File: src/rtl/imem_pkg.sv
// Shared constants, fault codes and controller states for the instruction memory pipe.
package imem_pkg;

  localparam logic [31:0] NOP_WORD = 32'h0000_0013;
  localparam int          RSP_W    = 66;

  localparam logic [1:0] FAULT_OK       = 2'b00;
  localparam logic [1:0] FAULT_MISALIGN = 2'b01;
  localparam logic [1:0] FAULT_RANGE    = 2'b10;

  typedef enum logic {
    ST_INIT = 1'b0,
    ST_RUN  = 1'b1
  } imem_state_e;

  // Misalignment wins over range so a bad low address never looks like a valid word.
  function automatic logic [1:0] addr_fault(input logic [31:0] addr, input logic [29:0] depth);
    if (addr[1:0] != 2'b00)
      return FAULT_MISALIGN;
    else if (addr[31:2] >= depth)
      return FAULT_RANGE;
    else
      return FAULT_OK;
  endfunction

endpackage

File: src/rtl/imem_rsp_fifo.sv
// Response buffer: register-based FIFO with occupancy count and non-registered read port.
module imem_rsp_fifo
  import imem_pkg::*;
#(
  parameter int WIDTH = RSP_W,
  parameter int DEPTH = 3
) (
  input  logic                         clk,
  input  logic                         rst_n,
  input  logic                         push,
  input  logic [WIDTH-1:0]             wdata,
  input  logic                         pop,
  output logic [WIDTH-1:0]             rdata,
  output logic                         empty,
  output logic [$clog2(DEPTH+1)-1:0]   count
);

  localparam int PW = $clog2(DEPTH);
  localparam int CW = $clog2(DEPTH + 1);
  localparam logic [PW-1:0] LAST_PTR = PW'(DEPTH - 1);

  logic [WIDTH-1:0] mem [DEPTH];
  logic [PW-1:0]    wr_ptr;
  logic [PW-1:0]    rd_ptr;
  logic             do_push;
  logic             do_pop;

  assign empty   = (count == '0);
  assign do_push = push && (count != CW'(DEPTH));
  assign do_pop  = pop && !empty;
  assign rdata   = mem[rd_ptr];

  always_ff @(posedge clk or negedge rst_n) begin
    if (!rst_n) begin
      wr_ptr <= '0;
      rd_ptr <= '0;
      count  <= '0;
    end else begin
      if (do_push) wr_ptr <= (wr_ptr == LAST_PTR) ? '0 : wr_ptr + 1'b1;
      if (do_pop)  rd_ptr <= (rd_ptr == LAST_PTR) ? '0 : rd_ptr + 1'b1;
      case ({do_push, do_pop})
        2'b10:   count <= count + 1'b1;
        2'b01:   count <= count - 1'b1;
        default: count <= count;
      endcase
    end
  end

  always_ff @(posedge clk) begin
    if (do_push) mem[wr_ptr] <= wdata;
  end

endmodule

File: src/rtl/instrmem_pipe.sv
// Instruction memory with NOP fill after reset, program-load port and buffered fetch responses.
//   state   | meaning
//   ST_INIT | writing NOP_INSTR into word init_cnt, no fetches or program writes accepted
//   ST_RUN  | fill complete, fetch and program-load ports active
module instrmem_pipe
  import imem_pkg::*;
#(
  parameter int          MEM_DEPTH = 64,
  parameter int          RSP_DEPTH = 3,
  parameter logic [31:0] NOP_INSTR = NOP_WORD
) (
  input  logic        clk,
  input  logic        rst_n,
  input  logic        req_valid,
  output logic        req_ready,
  input  logic [31:0] req_addr,
  output logic        rsp_valid,
  input  logic        rsp_ready,
  output logic [31:0] rsp_data,
  output logic [31:0] rsp_addr,
  output logic [1:0]  rsp_fault,
  input  logic        prog_we,
  input  logic [31:0] prog_addr,
  input  logic [31:0] prog_data,
  output logic        init_done
);

  localparam int AW = $clog2(MEM_DEPTH);
  localparam int CW = $clog2(RSP_DEPTH + 1);
  localparam logic [29:0]   DEPTH_W  = 30'(MEM_DEPTH);
  localparam logic [AW-1:0] LAST_IDX = AW'(MEM_DEPTH - 1);

  imem_state_e   state_q, state_d;
  logic [AW-1:0] init_cnt;
  logic [31:0]   mem [MEM_DEPTH];

  logic          req_fire;
  logic [1:0]    req_fault;
  logic          prog_ok;
  logic          mem_we;
  logic [AW-1:0] mem_widx;
  logic [31:0]   mem_wdata;

  logic          s1_valid;
  logic [31:0]   s1_data;
  logic [31:0]   s1_addr;
  logic [1:0]    s1_fault;

  logic [RSP_W-1:0] fifo_rdata;
  logic             fifo_empty;
  logic [CW-1:0]    fifo_count;
  logic [CW:0]      occupancy;

  always_ff @(posedge clk or negedge rst_n) begin
    if (!rst_n) begin
      state_q  <= ST_INIT;
      init_cnt <= '0;
    end else begin
      state_q <= state_d;
      if (state_q == ST_INIT)
        init_cnt <= (init_cnt == LAST_IDX) ? '0 : init_cnt + 1'b1;
    end
  end

  always_comb begin
    state_d = state_q;
    if (state_q == ST_INIT && init_cnt == LAST_IDX)
      state_d = ST_RUN;
  end

  assign init_done = (state_q == ST_RUN);
  assign req_fault = addr_fault(req_addr, DEPTH_W);
  assign prog_ok   = init_done && prog_we && (addr_fault(prog_addr, DEPTH_W) == FAULT_OK);

  // Readiness only looks at registered occupancy, so rsp_ready never reaches req_ready.
  assign occupancy = {1'b0, fifo_count} + {{CW{1'b0}}, s1_valid};
  assign req_ready = init_done && (occupancy < (CW+1)'(RSP_DEPTH));
  assign req_fire  = req_valid && req_ready;

  always_comb begin
    mem_we    = 1'b0;
    mem_widx  = '0;
    mem_wdata = NOP_INSTR;
    if (state_q == ST_INIT) begin
      mem_we   = 1'b1;
      mem_widx = init_cnt;
    end else if (prog_ok) begin
      mem_we    = 1'b1;
      mem_widx  = prog_addr[AW+1:2];
      mem_wdata = prog_data;
    end
  end

  always_ff @(posedge clk) begin
    if (mem_we) mem[mem_widx] <= mem_wdata;
  end

  // Separate read process gives read-first behaviour on a same-word collision.
  always_ff @(posedge clk) begin
    if (req_fire) begin
      s1_data  <= (req_fault == FAULT_OK) ? mem[req_addr[AW+1:2]] : NOP_INSTR;
      s1_addr  <= req_addr;
      s1_fault <= req_fault;
    end
  end

  always_ff @(posedge clk or negedge rst_n) begin
    if (!rst_n) s1_valid <= 1'b0;
    else        s1_valid <= req_fire;
  end

  imem_rsp_fifo #(
    .WIDTH (RSP_W),
    .DEPTH (RSP_DEPTH)
  ) u_rsp_fifo (
    .clk   (clk),
    .rst_n (rst_n),
    .push  (s1_valid),
    .wdata ({s1_fault, s1_addr, s1_data}),
    .pop   (rsp_ready),
    .rdata (fifo_rdata),
    .empty (fifo_empty),
    .count (fifo_count)
  );

  assign rsp_valid = !fifo_empty;
  assign rsp_data  = fifo_empty ? NOP_INSTR : fifo_rdata[31:0];
  assign rsp_addr  = fifo_empty ? 32'h0     : fifo_rdata[63:32];
  assign rsp_fault = fifo_empty ? FAULT_OK  : fifo_rdata[65:64];

endmodule

File: config.mk
export PLATFORM = ihp-sg13g2
export DESIGN_NAME = instrmem_pipe
export DESIGN_NICKNAME = d
export VERILOG_FILES = /design/src/rtl/imem_pkg.sv /design/src/rtl/imem_rsp_fifo.sv /design/src/rtl/instrmem_pipe.sv
export SDC_FILE = /design/constraint.sdc
export NUM_CORES = 2
export LEC_CHECK = 0
export BUFFER_PORTS_ARGS = -buffer_cell sg13g2_buf_2
export CORE_UTILIZATION = 60
export CTS_BUF_LIST = sg13g2_buf_4 sg13g2_buf_8 sg13g2_buf_16
export DETAILED_ROUTE_END_ITERATION = 7
export PLACE_DENSITY_LB_ADDON = 0.12
export SLEW_MARGIN = 25
export SYNTH_ARGS = -nofsm -noshare
export SYNTH_HDL_FRONTEND = slang
export SYNTH_HIERARCHICAL = 1
export SYNTH_SLANG_ARGS = --single-unit
File: constraint.sdc
create_clock -name clk -period 2 [get_ports clk]
set_input_delay 0.2 -clock clk [delete_from_list [all_inputs] [get_ports clk]]
set_output_delay 0.2 -clock clk [all_outputs]
set_load 0.01 [all_outputs]
# Word level (Yosys, flattened, before mapping)
# Memories as Yosys holds them, arrays and structs flattened. A register that Yosys moved wholly into a read port is not among the register bits.
# Index checks and enable logic that the tools add are counted.
classes:
  n_addsub: 6
  mul: 0
  n_div: 0
  order_cmp: 3
  n_eq_ne: 6
  shift: 0
  muxes: 21
  bitwise_logic: 1
  reduce_logical: 15
ops:
  columns: ["cell", "n"]
  rows:
  - ["$mux 32", 4]
  - ["$ge 30x7->1 const B", 2]
  - ["$mux 6", 3]
  - ["$mux 2", 7]
  - ["$logic_and 1x1->1", 7]
  - ["$add 2x1->2 const B", 3]
  - ["$add 6x1->6 const B", 1]
  - ["$eq 2x2->1 const B", 3]
  - ["$eq 6x6->1 const B", 1]
  - ["$logic_not 2->1", 3]
  - ["$mux 1", 6]
  - ["$reduce_bool 2->1", 3]
  - ["$pmux 2 s2", 1]
  - ["$add 2x1->3", 1]
  - ["$lt 3x2->1 const B", 1]
  - ["$eq 2x1->1 const B", 1]
  - ["$logic_not 1->1", 2]
  - ["$ne 2x2->1 const B", 1]
  - ["$sub 2x1->2 const B", 1]
  - ["$not 1->1", 1]
totals:
  reg_bits: 48
  latch_bits: 0
  ram_bits: 2246
  rom_bits: 0
  in_bits: 101
  output_inout_bits: 69
  word_cells: 62
  n_memories: 2
memory_table:
  columns: ["name", "words", "word_bits", "read_ports", "rd_clocked_by_memory_dff", "wr", "line_no", "rtl"]
  rows:
  - ["mem", 64, 32, 1, 1, 1, "instrmem_pipe.sv:35", "logic [31:0] mem [MEM_DEPTH];"]
  - ["u_rsp_fifo.mem", 3, 66, 1, 0, 1, "imem_rsp_fifo.sv:22", "logic [WIDTH-1:0] mem [DEPTH];"]

# Logic depth before layout (Yosys ltp)
depth:
  depth_word: 9
  mapped_depth: 13
  ltp_nobuf: 6

# Hierarchy
# Netlist, hierarchy kept.
modules_own_cells:
  columns: ["module", "n_inst", "cells_each", "area_per_inst_um2", "seq_area_each_um2"]
  rows:
  - ["instrmem_pipe", 1, 6592, 180726.4, 103954.2]
  - ["imem_rsp_fifo", 1, 749, 17122.5, 9993.7]

# Worst setup path before layout
# OpenSTA, ideal clock, no wires.
synth_timing:
  path_type: "flip-flop to flip-flop"
  startpoint: "reg state_q, in the netlist init_done"
  endpoint: "mem mem[36][7], in the netlist mem[9][7]"
  setup_time_ns: 0.118
  arrival_ns: 1.648
  required_time_ns: 1.882
  path_slack_ns: 0.234
  path_stages_with_launch: 14
  path_buffers: 7
  synth_period_minus_slack_ns: 1.766
  cell_sequence: "dfrbpq_1 buf_8 nand2b_2 nor4_2 buf_8 nand4_1 buf_4 a221oi_1 buf_8 buf_16 nand4_1 buf_4 buf_16 mux2_1"
synth_between:
  elab_chain_cells: 6
  word_cells_on_any_way: 10
  cone_classes: "mux: 8; reduce/logical: 2"
synth_lines:
  columns: ["item", "line_no", "rtl"]
  rows:
  - ["start, declared", "instrmem_pipe.sv:33", "imem_state_e state_q, state_d;"]
  - ["start signal, assigned", "instrmem_pipe.sv:59", "state_q <= state_d;"]
  - ["$logic_and 1x1->1 (2 in a row)", "instrmem_pipe.sv:73", "assign prog_ok = init_done && prog_we && (addr_fault(prog_addr, DEPTH_W) == FAULT_OK);"]
  - ["$mux 1", "instrmem_pipe.sv:87", "end else if (prog_ok) begin"]
  - ["$mux 1", "instrmem_pipe.sv:84", "if (state_q == ST_INIT) begin"]
  - ["$mux 1", "instrmem_pipe.sv:95", "if (mem_we) mem[mem_widx] <= mem_wdata;"]
  - ["$mux 1 (not written as such)", "instrmem_pipe.sv:95", null]
  - ["end, declared", "instrmem_pipe.sv:35", null]
# Parallel ways exist; a longest one is shown, timed or not.

# Final worst setup path
layout_timing:
  startpoint: "reg state_q, in the netlist init_done"
  endpoint: "mem mem[184][14], in the netlist mem[46][14]"
# Same word-level chain as after synthesis.

==> impl_metrics.yaml <==
timing:
  skew_ns: 0.0160
  setup_viol: 122
  hold_viol: 0
  slew_headroom: 0.782
  drv_fanout: 1
  holdWs_ns: 0.148
  rsz0062_at_grt: "yes"
  tightest_slew_ns: 0.547
  period_needed_ns: 2.08
  max_freq_mhz: 480
  period_share: 1.04
  setup_ws_ns: -0.0822
  slew_viol_final: 0
floorplan:
  die-height_um: 609
  io-pin-count: 170
  core_um2: 327000
  initial_core_util: 0.604
  n_tap_cell: 0
  die_area_um2: 371000
  num_rows: 151
  die_x_um: 609
synth:
  synth_area_um2: 198000
  yosysTopAreaCell: "dfrbpq_1"
  ys_seq_elements: 2326
  synth_top_flop_cell: "dfrbpq_1"
  synth.distinct_cells: 35
  yosys-top-cells-area: "dfrbpq_1 (58%), mux2_1 (21%), mux4_1 (9.8%), buf_2 (1.8%), buf_4 (1.3%)"
  synth_cells: 7341
  yosysSeqAreaShare: 0.576
  syn_avg_cell_area_um2: 27.0
  synth_top_area_frac: 0.576
  synth_common_cells: "dfrbpq_1 (2326), mux2_1 (2326), mux4_1 (511)"
  yosys_warnings: 4
grt:
  grt_pass1_wl_um: 642000
  first_global_vias: 73500
  grt_util_all_layers: 0.153
  antenna_found_initial: 8
  overflow: 0
  grt_max_degree: 17
placement:
  dp.final_hpwl_um: 348000
  io_buffers: 169
  routabilityCongestion: 0.513
  preCtsSetupSlack_ns: -0.410
  placed_area_um2: 231000
critical_path:
  crit_slowest_cell: "nor4_2"
  cp_slowest_stage_delay_ns: 0.22
  required_ns: 2.34
  critical_path.top_delay_family: "buffers and inverters"
  start_kind: "flip-flop"
  setup.worst_path.end_class: "flip-flop"
  path_cells: "nand2b_2, nor4_2, buf_8, nand4_1, buf_4, a221oi_1, buf_2, nand4_1, buf_2, buf_16, buf_16, mux2_1"
  cp.buffers_inverters: 6
  critical_path_class: "reg -> reg"
  crit_fanout: 8
  critical_path_arrival_ns: 2.42
outcome:
  violations: "fanout limit, setup timing"
  outcome: "complete, but fails checks"
finish:
  syn2layout_area_growth_pct: 28.4
  n_fill_cell: 11200
  finalInstanceArea_um2: 254000
  regArea_um2: 114000
  multiInputGateArea_um2: 73600
  post-route-util: 0.776
  nNetsFinal: 11200
  drive_above_1_share: 0.162
route:
  vias: 69900
  via_per_inst: 6.28
  drc: 0
  drt_first_iter_violations: 4285
  drtPass1Iterations: 5
  drt-total-wl_um: 457000
  antenna_left: 0
  wl_per_cell_um: 41.1
pwr:
  p_leak_nw: 6990
  irDropWorstVdd_v: 0.0114
  powerDensity_nw_per_um2: 435
clock_tree:
  clk_pin_slew_worst_paths_ns: 0.02
  insertion_delay_ns: 0.47
  cts_buffer_depth: 4
  htreeDepth: 6
  cts_root_buf: "buf_16"
  cts_tree: "built"
  numCtsBuffers: 372
  clock_sinks: 2326
flow_run:
  cap_viol_max_count: 0
worst_hold_path:
  hold_class: "in -> reg"
[flip-flops by register name (all words and copies together), names as in the netlist, 2 cells and up]
name,flops
u_rsp_fifo/count,2
s1_fault,2
mem,2048
u_rsp_fifo/rd_ptr,2
s1_data,32
u_rsp_fifo/wr_ptr,2
u_rsp_fifo/mem,198
init_cnt,6
s1_addr,32
[metal layers]
| metal | wire length (um) | global-route usage |
|---|---|---|
| Metal5 | 470 | 0.000327 |
| Metal4 | 21200 | 0.0116 |
| Metal3 | 203000 | 0.249 |
| Metal2 | 232000 | 0.359 |
[where the power goes]
group          internal, mW  total, mW  switching [mW]
registers              62.6       62.7          0.0524
clock network          29.2       43.8            14.6
logic                  1.83       4.05            2.22
[cell type report]
cell class	count	area share
Sequential cell	2326	0.449
Timing Repair Buffer	1913	0.123
Clock inverter	1	0.0000286
Antenna cell	1	0.0000214
Clock buffer	401	0.0716
Tie cell	2312	0.0661
Multi-Input combinational cell	4142	0.290
Inverter	28	0.000600
[cell usage in the layout, fill, tap and decap left out, types with 152 or more instances in the layout]
cell | synthesis | layout
buf_16 | 20 | 573
buf_8 | 80 | 484
mux4_1 | 511 | 511
buf_1 | 173 | 487
dfrbpq_1 | 2326 | 2323
nor2b_1 | 153 | 152
mux2_1 | 2326 | 2326
o21ai_1 | 199 | 199
buf_2 | 397 | 498
buf_4 | 173 | 224
nand2_1 | 246 | 241
tiehi | 2 | 2312
[metrics by stage]
stage / instances / total power [mW] / TNS, ns
after floorplan: 9651 / 65.7 / 0
after global placement: 10600 / 66.9 / -207.46
after detailed placement: 10600 / 67.0 / -209.15
after CTS: 11100 / 110 / 0
after global routing: 11100 / 112 / -149.67
final: 11100 / 111 / -3.27
[path summary, 6_finish.rpt]
check / startpoint / to / slack [ns] / cells after the start
max: init_done$_DFFE_PN0P_ / mem[46][14]$_DFFE_PP_ / -0.08 / 12
min: prog_data[31] / mem[52][31]$_DFFE_PP_ / 0.15 / 4
max reg2reg: init_done$_DFFE_PN0P_ / mem[46][14]$_DFFE_PP_ / -0.08 / 12
min reg2reg: mem[0][7]$_DFFE_PP_ / mem[0][7]$_DFFE_PP_ / 0.29 / 2
max in group asynchronous: rst_n / init_cnt[0]$_DFFE_PN0N_ / 1.19 / 3
min in group asynchronous: rst_n / u_rsp_fifo/rd_ptr[0]$_DFFE_PN0P_ / 0.39 / 2
[repair_timing]
item                        CTS  global route
setup buffers                14            68
resized for setup            31           281
setup endpoints to repair  1392          1783
pin swaps                    18            35
hold buffers                 48             0
hold endpoints to repair     57             0
[worst reg2reg max path, delay by kind of cell, from the launching register on]
family / cells / stage delay, ns
AO/OA/AOI/OAI: 1 / 0.20
buffers and inverters: 6 / 0.80
multiplexers: 1 / 0.14
flip-flops: 1 / 0.21
AND/OR/NAND/NOR: 4 / 0.60
[logic make-up after synthesis]
group / synth area share
buf+inv: 0.0521
simple gates: 0.0390
other cells: 0.0000734
compound gates: 0.0207
xor+xnor: 0.000440
flops: 0.576
mux: 0.312
Power figures use the tool's default switching activity.
